===== config.mk =====
export PLATFORM = asap7
export DESIGN_NAME = dmem_arb
export DESIGN_NICKNAME = d
export VERILOG_FILES = /design/src/rtl/dmem_pkg.sv /design/src/rtl/dmem_align_chk.sv /design/src/rtl/dmem_arb.sv
export SDC_FILE = /design/constraint.sdc
export NUM_CORES = 1
export LEC_CHECK = 0
export ABC_AREA = 1
export BUFFER_PORTS_ARGS = -buffer_cell BUFx2_ASAP7_75t_R
export CORE_MARGIN = 1
export CORE_UTILIZATION = 30
export CORNER = WC
export CTS_CLUSTER_DIAMETER = 10
export DETAILED_ROUTE_END_ITERATION = 10
export SYNTH_ARGS = -nofsm -noshare
export SYNTH_HDL_FRONTEND = slang
export SYNTH_SLANG_ARGS = --single-unit

===== constraint.sdc =====
# times in ps, capacitances in fF
create_clock -name clk -period 610 [get_ports clk]
set_clock_uncertainty 5 [all_clocks]
set_input_delay 30.5 -clock clk [delete_from_list [all_inputs] [get_ports clk]]
set_output_delay 30.5 -clock clk [all_outputs]
set_load 1 [all_outputs]

===== src/rtl/dmem_pkg.sv =====
// dmem_pkg: shared definitions for the data-memory arbiter.
//   - Size codes understood by dmem (and checked by dmem_align_chk).
//   - Arbiter state encoding.
package dmem_pkg;

    localparam logic [2:0] SZ_B    = 3'b000;  // byte, sign-extended
    localparam logic [2:0] SZ_H    = 3'b001;  // half, sign-extended
    localparam logic [2:0] SZ_W    = 3'b010;  // word
    localparam logic [2:0] SZ_BU   = 3'b100;  // byte, zero-extended
    localparam logic [2:0] SZ_HU   = 3'b101;  // half, zero-extended
    localparam logic [2:0] SZ_IDLE = 3'b011;  // illegal code, parks dmem

    typedef enum logic {
        ARB,
        BURST
    } arb_state_t;

endpackage


===== src/rtl/dmem_align_chk.sv =====
// dmem_align_chk: combinational legality check for one memory access.
// Ports:
//   addr_i  [1:0]  low address bits
//   size_i  [2:0]  size code
//   we_i           1 = store
//   legal_o        access may be forwarded to dmem
module dmem_align_chk
    import dmem_pkg::*;
(
    input  logic [1:0] addr_i,
    input  logic [2:0] size_i,
    input  logic       we_i,
    output logic       legal_o
);

    always_comb begin
        legal_o = 1'b0;
        case (size_i)
            SZ_B:    legal_o = 1'b1;
            SZ_BU:   legal_o = !we_i;                 // no unsigned stores
            SZ_H:    legal_o = !addr_i[0];
            SZ_HU:   legal_o = !addr_i[0] && !we_i;
            SZ_W:    legal_o = (addr_i == 2'b00);
            default: legal_o = 1'b0;
        endcase
    end

endmodule


===== src/rtl/dmem_arb.sv =====
// dmem_arb: two-port arbiter/sequencer in front of dmem.
//   Port 0 = core load/store, port 1 = debug/DMA loader (may lock for bursts).
//   One access per cycle; illegal accesses are accepted but never reach dmem
//   and answer with err=1. Every accept gets a one-cycle response at T+1.
// Ports:
//   clk, rst                         clock, async active-high reset
//   req{0,1}_{valid,ready,addr,wdata,size,we}   request handshake + fields
//   req1_lock                        port 1 burst hold request
//   rsp{0,1}_{valid,err,rdata}       registered responses
//   mem_{addr,wData,size,wEn}        to dmem, mem_rData from dmem (comb read)
module dmem_arb
    import dmem_pkg::*;
#(
    parameter int MAX_BURST = 4
) (
    input  logic        clk,
    input  logic        rst,

    input  logic        req0_valid,
    output logic        req0_ready,
    input  logic [31:0] req0_addr,
    input  logic [31:0] req0_wdata,
    input  logic [2:0]  req0_size,
    input  logic        req0_we,

    input  logic        req1_valid,
    output logic        req1_ready,
    input  logic [31:0] req1_addr,
    input  logic [31:0] req1_wdata,
    input  logic [2:0]  req1_size,
    input  logic        req1_we,
    input  logic        req1_lock,

    output logic        rsp0_valid,
    output logic        rsp0_err,
    output logic [31:0] rsp0_rdata,
    output logic        rsp1_valid,
    output logic        rsp1_err,
    output logic [31:0] rsp1_rdata,

    output logic [31:0] mem_addr,
    output logic [31:0] mem_wData,
    output logic [2:0]  mem_size,
    output logic        mem_wEn,
    input  logic [31:0] mem_rData
);

    localparam int CW = $clog2(MAX_BURST + 1);

    arb_state_t      state_q, state_d;
    logic            last_grant_q, last_grant_d;
    logic [CW-1:0]   burst_cnt_q, burst_cnt_d;

    logic            rdy0, rdy1;
    logic [31:0]     m_addr, m_wdata;
    logic [2:0]      m_size;
    logic            m_we;
    logic            legal;
    logic            issue;

    // Grant: in BURST port 1 owns the memory; in ARB a lone requester wins
    // and a contested cycle goes to the port that was not granted last.
    always_comb begin
        rdy0 = 1'b0;
        rdy1 = 1'b0;
        if (!rst) begin
            if (state_q == BURST) begin
                rdy1 = req1_valid;
            end else begin
                rdy0 = req0_valid && (!req1_valid ||  last_grant_q);
                rdy1 = req1_valid && (!req0_valid || !last_grant_q);
            end
        end
    end

    assign req0_ready = rdy0;
    assign req1_ready = rdy1;

    assign m_addr  = rdy1 ? req1_addr  : req0_addr;
    assign m_wdata = rdy1 ? req1_wdata : req0_wdata;
    assign m_size  = rdy1 ? req1_size  : req0_size;
    assign m_we    = rdy1 ? req1_we    : req0_we;

    dmem_align_chk u_chk (
        .addr_i  (m_addr[1:0]),
        .size_i  (m_size),
        .we_i    (m_we),
        .legal_o (legal)
    );

    // Only legal accepted accesses reach dmem; otherwise park it on an
    // illegal size code so it neither writes nor performs a read.
    assign issue     = (rdy0 || rdy1) && legal;
    assign mem_addr  = issue ? m_addr  : 32'h0;
    assign mem_wData = issue ? m_wdata : 32'h0;
    assign mem_size  = issue ? m_size  : SZ_IDLE;
    assign mem_wEn   = issue && m_we;

    always_comb begin
        state_d      = state_q;
        last_grant_d = last_grant_q;
        burst_cnt_d  = burst_cnt_q;
        case (state_q)
            ARB: begin
                if (rdy0) last_grant_d = 1'b0;
                if (rdy1) begin
                    last_grant_d = 1'b1;
                    if (req1_lock) begin
                        state_d     = BURST;
                        burst_cnt_d = CW'(1);
                    end
                end
            end
            BURST: begin
                // A beat presented with lock already low is still taken,
                // but ends the burst.
                if (!req1_lock || !req1_valid ||
                    (burst_cnt_q + CW'(1) == CW'(MAX_BURST))) begin
                    state_d     = ARB;
                    burst_cnt_d = '0;
                end else begin
                    burst_cnt_d = burst_cnt_q + CW'(1);
                end
                last_grant_d = 1'b1;  // port 0 wins the next contested cycle
            end
            default: begin
                state_d     = ARB;
                burst_cnt_d = '0;
            end
        endcase
    end

    always_ff @(posedge clk or posedge rst) begin
        if (rst) begin
            state_q      <= ARB;
            last_grant_q <= 1'b1;
            burst_cnt_q  <= '0;
        end else begin
            state_q      <= state_d;
            last_grant_q <= last_grant_d;
            burst_cnt_q  <= burst_cnt_d;
        end
    end

    logic        rsp0_valid_q, rsp1_valid_q, rsp0_err_q, rsp1_err_q;
    logic [31:0] rsp0_rdata_q, rsp1_rdata_q;
    logic [31:0] ld_data;

    assign ld_data = (legal && !m_we) ? mem_rData : 32'h0;

    always_ff @(posedge clk or posedge rst) begin
        if (rst) begin
            rsp0_valid_q <= 1'b0;
            rsp1_valid_q <= 1'b0;
            rsp0_err_q   <= 1'b0;
            rsp1_err_q   <= 1'b0;
            rsp0_rdata_q <= 32'h0;
            rsp1_rdata_q <= 32'h0;
        end else begin
            rsp0_valid_q <= rdy0;
            rsp1_valid_q <= rdy1;
            rsp0_err_q   <= rdy0 && !legal;
            rsp1_err_q   <= rdy1 && !legal;
            rsp0_rdata_q <= rdy0 ? ld_data : 32'h0;
            rsp1_rdata_q <= rdy1 ? ld_data : 32'h0;
        end
    end

    assign rsp0_valid = rsp0_valid_q;
    assign rsp1_valid = rsp1_valid_q;
    assign rsp0_err   = rsp0_err_q;
    assign rsp1_err   = rsp1_err_q;
    assign rsp0_rdata = rsp0_rdata_q;
    assign rsp1_rdata = rsp1_rdata_q;

endmodule

==> results.yml, run 1 <==
outcome:
  outcome: "finished with violations"
  violations: "setup timing"
final_layout:
  drive_gt1_share_pct: 49.90
  layout_common_cells: "BUFx2 (350), INVx1 (112), DFFASRHQNx1 (73), TIEHIx1 (73), AO21x1 (68)"
  syn_to_final_growth_pct: 54.39
  fin_area_um2: 106.8
  antenna_cells: 0
  final_util_pct: 47.57
  nets: 1151
  final_common_cell: "BUFx2"
route:
  route.detailed.drc: 0
  drt-m2-wl_um: 714
  wl_m3_um: 916
  drt_iter0_markers: 91
  postRouteAntennaNets: 0
  wire_per_inst_um: 1.928
  viasPerCell: 5.766
  first_pass_iters: 4
  wl_um: 2105
  vias: 6296
  m4_length_um: 377
critical_path:
  crit_fanout: 13
  arrival_ps: 598
  required_ps: 575
  cp-start-kind: "flop"
  path_class: "flop to primary output"
  endpoint_kind: "primary output"
synthesis:
  seq_area_frac_synth_pct: 40.00
  ys_ff_latch: 73
  synth-main-ff-cell: "DFFASRHQNx1"
  ys_warn_count: 1
  synth_async_sr_flop_share_pct: 100.0
  ys_types: 27
  syn-cell-area_um2: 69.18
  syn_inst: 536
  synth_area_per_cell_um2: 0.1291
die:
  fp-row-count: 55
  core_area_um2: 224.5
  ios: 311
  dieWidth_um: 17.19
  die-area_um2: 295.3
  die_h_um: 17.19
  start_util_pct: 30.81
sta:
  fin_ws_ps: -23.58
  rsz0062_at_grt: "yes"
  fmax_mhz: 1578
  relSlewSlack_pct: 22.64
  slew_violations: 0
  finalSetupTns_ps: -1205
  min_period_ps: 633.6
  hold_viol: 0
  period_share_pct: 103.9
  tightest_slew_ps: 247.6
  setup_viol: 62
min_path:
  worstHoldPathType: "primary input to flop"
pwr:
  p_leak_uw: 1.360
  powerDensity_nw_per_um2: 2491
  ir_drop_mv: 1.365
run:
  drv_cap: 0
clock_network:
  root_buffer: "BUFx4"
  cts_sinks: 73
  path_clk_slew_ps: 36
  ctsLongestPathBuffers: 2
  htreeDepth: 3
  cts_buffers: 9
  clk_latency_ps: 91
  cts_tree: "done"
placement:
  dp_hpwl_um: 1591
  io_buffers: 310
  globalplace.congestion: 0.5991
  place_area_um2: 96.13
global_route:
  grt_pass1_wl_um: 3203
  grt_max_degree: 79
  grtUsageTotal_pct: 8.405
  grt_pass1_vias: 6209
  grt_overflow_total: 0
Yosys cell counts (all sizes together), types with 2 or more instances:
cell type,instances,area [um2]
NAND3,5,0.9331
NAND2,9,0.9040
OA21,2,0.2041
AOI21,3,0.3499
AO21,68,5.949
AND3,64,5.599
OAI21,11,1.283
AND2,63,5.745
DFFASRHQN,73,27.67
INV,118,5.263
BUF,41,3.572
NOR3,64,10.26
NOR2,11,1.021
state kept, by name, indices dropped and copies added (netlist names):
name and count:
burst_cnt_q 3, rsp0_rdata 32, state_q 1, rsp0_err 1
rsp1_valid 1, rsp1_rdata 32, rsp0_valid 1, last_grant_q 1
rsp1_err 1
report_power, final:
| part | total (uW) | internal (uW) | switching [uW] |
|---|---|---|---|
| registers | 72.4 | 69.7 | 2.61 |
| clock network | 82.0 | 43.7 | 38.3 |
| logic | 112 | 53.8 | 56.8 |
routing by layer:
metal	vias up	share of wire [%]	global-route usage, %
M1	2483	-	-
M2	3164	34	17.12
M3	536	44	15.32
M4	113	18	6.624
M5	0	4.7	2.632
M6	0	0	0
M7	-	0	0
area by class of cell:
| class | instances | area, um2 |
|---|---|---|
| clock buffer | 13 | 1.735 |
| clock inverter | 2 | 0.1895 |
| fill | 1185 | 117.7 |
| inverter | 118 | 5.322 |
| multi-input combinational | 303 | 33.21 |
| sequential | 73 | 27.67 |
| tap | 110 | 3.208 |
| tie | 73 | 3.193 |
| timing repair buffer | 400 | 32.28 |
worst max-delay path: stages (launching register included):
cell and delay (ps):
DFFASRHQNx1 126, NAND2x1 41, NOR2x1 39, OAI21x1 29, OAI21x1 34, NAND2x1 28, NOR2x1 26, OAI21x1 37
INVx4 20, BUFx6f 33, BUFx12f 32, AND2x2 31, BUFx2 29
metrics by stage:
step           hold slack, ps  setup WS, ps  std cells  total power [uW]
2_1_floorplan           45.93         80.34        608             141.0
3_3_place_gp            73.79         48.80       1002             169.9
3_5_place_dp            74.54         41.84       1002             169.8
4_1_cts               0.02284        -22.60       1081             265.4
5_1_grt               0.08718        -44.48       1092             276.2
6_report                2.143        -23.58       1092             266.1
what timing repair did:
action,4_1_cts,5_1_grt
cloned,3,1
setup endpoints to repair,67,68
pin swaps,6,5
setup buffers,15,4
gates resized for setup,67,11
hold buffers,46,7
endpoints found under the hold margin,94,10
cell families (layout without fill, tap and decap cells):
kind of cell | Yosys count | after routing | synth area share (%)
and+or+nand+nor | 217 | 217 | 35.49
buffers and inverters | 159 | 533 | 12.77
AOI/OAI and AO/OA | 86 | 86 | 11.68
DFF | 73 | 73 | 40.00
other | 1 | 73 | 0.06322
final timing paths:
kind / from / end / slack, ps / cells after the start
setup / recovery: state_q / mem_wData[6] / -24 / 12
hold / removal: mem_rData[18] / rsp1_rdata[18] / 2 / 4
setup reg to reg: state_q / rsp1_rdata[18] / 54 / 10
hold reg to reg: burst_cnt_q[2] / burst_cnt_q[2] / 83 / 1
max in group asynchronous: rst / rsp0_rdata[16] / 389 / 5
min in group asynchronous: rst / rsp0_valid / 18 / 4
Power figures use the tool's default switching activity.
==> run 2, diff against run 1 <==
SYNTH_HIERARCHICAL = 1   (was not set)
SYNTH_MINIMUM_KEEP_SIZE = 0   (was not set)
==> run 2 against run 1 <==
The flow still finishes with violations (setup timing). Die area up 0.43%. Sequential share of layout area up 0.22 points. Clock-buffer cell count down 1. Fmax down 0.99%. Core utilization down 1.4 points. Register-to-register slack worse by 37 ps. Critical path depth up 2. Final cell count down 0.55%. Sequential cell count unchanged. Non-clock buffer count unchanged. Combinational power down 7%. Sequential power down 4.6%. Critical path type unchanged. Critical endpoint is now mem_addr[0]. Largest power group unchanged.
==> results.yml, run 2 <==
min_path:
  hold_depth: 4
  hold_path_end: "rsp1_rdata[3]"
  min_from: "mem_rData[3]"
  worstHoldPathType: "primary input to flop"
critical_path:
  r2r_cells: 14
  cp_slowest_cell: "DFFASRHQNx1"
  path_class: "flop to primary output"
  endpoint_kind: "primary output"
  r2r_slack_ps: 18
  cp-start-kind: "flop"
  crit_fanout: 5
  r2r-start: "state_q"
  crit_top_cell: "OAI21x1"
  crit_chain: "NAND2x1, OAI21x1, BUFx6f, NAND2x2, OAI21x1, AOI21x1, INVx1, OAI21x1, OAI21x1, INVx3, BUFx12f, BUFx6f, AND2x2, BUFx2"
  cpPeakStageDelay_ps: 100
  r2r-end: "rsp1_rdata[21]"
  arrival_ps: 604
  required_ps: 575
die:
  dieWidth_um: 17.22
  start_util_pct: 30.30
  ios: 311
  die-area_um2: 296.6
  die_h_um: 17.22
  fp-row-count: 56
  core_area_um2: 229.4
route:
  route.detailed.drc: 0
  drt-m2-wl_um: 692
  drt_iter0_markers: 86
  m4_length_um: 409
  wl_um: 2100
  vias: 6250
  first_pass_iters: 3
  postRouteAntennaNets: 0
  viasPerCell: 5.755
  wl_m3_um: 906
  wire_per_inst_um: 1.934
sta:
  min_period_ps: 639.9
  slew_violations: 0
  period_share_pct: 104.9
  hold_viol: 0
  setup_viol: 68
  fmax_mhz: 1563
  relSlewSlack_pct: 18.75
  rsz0062_at_grt: "yes"
  fin_ws_ps: -29.91
  tightest_slew_ps: 260.0
clock_network:
  cts_tree: "done"
  clk_latency_ps: 90
  path_clk_slew_ps: 34
  cts_sinks: 73
  root_buffer: "BUFx4"
  cts_buffers: 9
  htreeDepth: 3
  ctsLongestPathBuffers: 2
synthesis:
  synth_compound_area_share_pct: 12.25
  syn_inst: 531
  ys_ff_latch: 73
  synth_area_per_cell_um2: 0.1309
  syn-cell-area_um2: 69.52
  synth_xor_area_share_pct: 0
  ys_types: 21
  synth_top_area_share_pct: 39.81
  synth-main-ff-cell: "DFFASRHQNx1"
  synth_async_sr_flop_share_pct: 100.0
  yosysTopAreaCell: "DFFASRHQNx1"
  synthSimpleGateAreaFrac_pct: 34.63
  synth_comb_area_leader: "simple AND/OR/NAND/NOR gates"
  ys_top_cells_by_count: "INVx1 (112), DFFASRHQNx1 (73), AND2x2 (68)"
  synthAdderAreaFrac_pct: 0
  yosysMostFrequentCell: "INVx1"
  ys_top_cells_by_area: "DFFASRHQNx1 (40%), NOR3x1 (15%), OA21x2 (9.1%)"
  seq_area_frac_synth_pct: 39.81
  ys_warn_count: 33
pwr:
  p_leak_uw: 1.343
  ir_drop_mv: 1.032
  powerDensity_nw_per_um2: 2293
  finalPower_uw: 242.8
  pwr-share-comb_pct: 42.8
  p_sw_uw: 88.82
  seq_power_share_pct: 28.4
  p_clk_share_pct: 28.7
  swShare_pct: 36.57
  intPower_uw: 152.7
global_route:
  grt_max_degree: 64
  grt_overflow_total: 0
  grt_pass1_vias: 6072
  grt_pass1_wl_um: 3154
  grtUsageTotal_pct: 8.348
placement:
  dp_cells: 1000
  globalplace.congestion: 0.6091
  io_buffers: 310
  dp_hpwl_um: 1622
final_layout:
  drive_gt1_share_pct: 56.78
  final_cells: 1086
  layout_common_cells: "BUFx2 (312), INVx1 (110), DFFASRHQNx1 (73), TIEHIx1 (73), BUFx3 (68)"
  final_common_cell: "BUFx2"
  nets: 1144
  syn_to_final_growth_pct: 52.33
  antenna_cells: 0
run:
  drv_cap: 0
outcome:
  violations: "setup timing"
  outcome: "finished with violations"
run 2: cell families (layout without fill, tap and decap cells):
family	after synthesis	in the layout
AOI/OAI and AO/OA	81	81
buffers and inverters	156	527
DFF	73	73
other	1	73
and+or+nand+nor	220	220
run 2: cell type report:
cell class | count | area [um2]
multi-input combinational | 301 | 32.95
sequential | 73 | 27.67
timing repair buffer | 400 | 32.27
tap | 112 | 3.266
inverter | 113 | 5.016
fill | 1275 | 123.5
clock inverter | 2 | 0.1604
tie | 73 | 3.193
clock buffer | 12 | 1.371
run 2: power by group through the flow:
stage	combinational (uW)	clock, uW	sequential (uW)
after floorplan	62.0	0	70.9
after global placement	88.9	0	71.0
after detailed placement	88.8	0	71.0
after CTS	103	71.2	69.1
after global routing	109	75.0	69.1
final	104	69.7	69.1
run 2: stage by stage:
| stage | setup TNS (ps) | utilization, % | hold slack [ps] | worst slack (ps) | area, um2 |
|---|---|---|---|---|---|
| CTS | -2098 | 45.72 | 0.1888 | -35.64 | 104.9 |
| floorplan | -5.798 | - | 45.03 | -0.2899 | 72.74 |
| global placement | 0 | 41.92 | 74.40 | 32.90 | 96.18 |
| global route | -3424 | 46.16 | 0.1197 | -55.57 | 105.9 |
| finish | -1579 | 46.16 | 2.490 | -29.91 | 105.9 |
| detailed placement | 0 | 41.92 | 74.19 | 28.62 | 96.18 |
run 2: worst max path at each step:
stage / from / to / depth (start not counted)
2_1_floorplan: state_q / mem_wData[10] / 13
3_3_place_gp: state_q / mem_wData[2] / 12
3_5_place_dp: state_q / mem_wData[25] / 12
4_1_cts: state_q / mem_addr[8] / 14
5_1_grt: state_q / mem_size[2] / 14
6_report: state_q / mem_addr[0] / 14
run 2: timing repair:
item | CTS | global route
resized for setup | 100 | 6
hold endpoints to repair | 94 | 14
pin swaps | 9 | 6
hold buffers | 40 | 9
endpoints found under the setup margin | 68 | 79
gates cloned | 6 | 1
setup buffers | 13 | 4
run 2: worst max-delay path, delay by kind of cell (launching register included):
family,cells,cell delay [ps]
buffers and inverters,6,190
AOI/OAI and AO/OA,5,138
DFF,1,100
and+or+nand+nor,3,81
run 2: layer usage:
layer	up-vias	part of all wire (%)	global-route usage [%]
M1	2459	-	-
M2	3158	33	15.75
M3	523	43	15.55
M4	110	19	7.582
M5	0	4.3	2.516
M6	0	0	0
M7	-	0	0
==> run 3, diff against run 2 <==
CORE_UTILIZATION = 42   (was 30)
PLACE_DENSITY = 0.79   (was not set)
SKIP_LAST_GASP = 1   (was not set)
==> run 3 against run 2 <==
The run still ends with setup timing unresolved. Largest cell class unchanged. Critical path depth shrank 1. Clock power rose by 7.6%. Clock-buffer cell count is 1 lower. Combinational power shrank 7%. Final cell count is 1.6% lower. Critical path type unchanged. Routed wire length decreased by 4.0%. First-iteration DRC count rose by 10%.
==> results.yml, run 3 (synthesis gave the netlist of run 2 again) <==
outcome:
  outcome: "finished with violations"
  violations: "setup timing"
die:
  start_util_pct: 42.80
  dieWidth_um: 14.87
  core_area_um2: 162.4
  die_h_um: 14.87
  ios: 311
  die-area_um2: 221.0
  fp-row-count: 47
critical_path:
  cp-start-kind: "flop"
  path_class: "flop to primary output"
  crit_fanout: 21
  required_ps: 575
  r2r_slack_ps: 28
  endpoint_kind: "primary output"
  arrival_ps: 605
sta:
  slew_violations: 0
  tightest_slew_ps: 242.2
  finalSetupTns_ps: -1454
  fin_ws_ps: -30.17
  worst_hold_slack_ps: 3.134
  fmax_mhz: 1562
  min_period_ps: 640.2
  rsz0062_at_grt: "yes"
  hold_viol: 0
  setup_viol: 68
  period_share_pct: 104.9
  relSlewSlack_pct: 24.30
route:
  viasPerCell: 5.897
  postRouteAntennaNets: 0
  wire_per_inst_um: 1.885
  vias: 6304
  drt_iter0_markers: 95
  wl_um: 2015
  route.detailed.drc: 0
  first_pass_iters: 4
clock_network:
  clk_latency_ps: 91
  cts_tree: "done"
  ctsLongestPathBuffers: 2
  path_clk_slew_ps: 36
  cts_buffers: 9
  root_buffer: "BUFx4"
  htreeDepth: 3
  cts_sinks: 73
final_layout:
  layout_common_cells: "BUFx2 (372), INVx1 (110), DFFASRHQNx1 (73), TIEHIx1 (73), AND2x2 (68)"
  syn_to_final_growth_pct: 48.76
  final_cells: 1069
  drive_gt1_share_pct: 56.41
  final_common_cell: "BUFx2"
  nets: 1143
  antenna_cells: 0
run:
  drv_cap: 0
placement:
  dp_cells: 984
  dp_hpwl_um: 1560
  globalplace.congestion: 0.6229
  dp_slack_ps: 41.92
  io_buffers: 310
global_route:
  grt_pass1_vias: 6251
  grtUsageTotal_pct: 10.76
  grt_max_degree: 64
  grt_overflow_total: 0
  grt_pass1_wl_um: 3037
pwr:
  powerDensity_nw_per_um2: 2331
  ir_drop_mv: 0.8393
  p_leak_uw: 1.234
min_path:
  worstHoldPathType: "primary input to flop"
-- run 3: changes by cell type in the layout (fill, tap and decap cells not counted), sizes merged --
| cell | change |
|---|---|
| BUF | -2 |
| INV | +3 |
-- run 3: cell type report --
cell class                      instances  area (um2)
Clock buffer                           11       1.327
Clock inverter                          5      0.4374
Fill cell                             849       58.99
Inverter                              113       5.030
Multi-Input combinational cell        301       32.66
Sequential cell                        73       27.67
Tap cell                               94       2.741
Tie cell                               73       3.193
Timing Repair Buffer                  399       30.36
-- run 3: worst paths after layout --
path	from	endpoint	depth (start not counted)
worst max-delay path	state_q	mem_wEn	13
worst min-delay path	mem_rData[26]	rsp0_rdata[26]	4
worst max register to register	state_q	rsp1_rdata[6]	13
worst min register to register	burst_cnt_q[2]	burst_cnt_q[2]	1
max in group asynchronous	rst	rsp0_rdata[10]	5
min in group asynchronous	rst	state_q	4
-- run 3: per-stage QoR --
step           total power, uW  instance area (um2)  utilization (%)
3_5_place_dp             159.3                95.83            59.01
6_report                 241.1                103.4            63.68
5_1_grt                  250.6                103.4            63.68
4_1_cts                  240.1                102.4            63.05
3_3_place_gp             158.9                95.83            59.01
2_1_floorplan            132.9                72.74                -
-- run 3: report_power, final --
part           leakage [uW]  internal, uW  switching [uW]  total (uW)
combinational          1.07          47.2            48.8        97.1
sequential            0.135          67.2            1.73        69.0
clock                0.0304          34.9            40.1        75.0
-- run 3: worst max-delay path, cell delays in order, from the launching register on --
cell,delay (ps)
DFFASRHQNx1,101
NAND2x1,37
OAI21x1,30
BUFx6f,42
BUFx6f,31
OAI21x1,26
NOR2x1,26
NAND2x1,25
OAI21x1,24
OAI21x1,19
INVx3,35
BUFx12f,39
AND2x2,38
BUFx2,31
-- run 3: what timing repair did --
action,in CTS,in global routing
setup buffers,5,2
resized for setup,18,10
hold endpoints to repair,93,13
hold buffers,51,9
cloned,2,0
endpoints found under the setup margin,66,68
pin swaps,2,2
-- run 3: routing by layer --
layer,GRT usage [%],vias up,wire (um)
M7,0,-,0
M6,0,0,1
M5,4.513,4,132
M4,8.620,138,367
M3,20.40,541,911
M2,19.74,3162,601
M1,-,2459,-
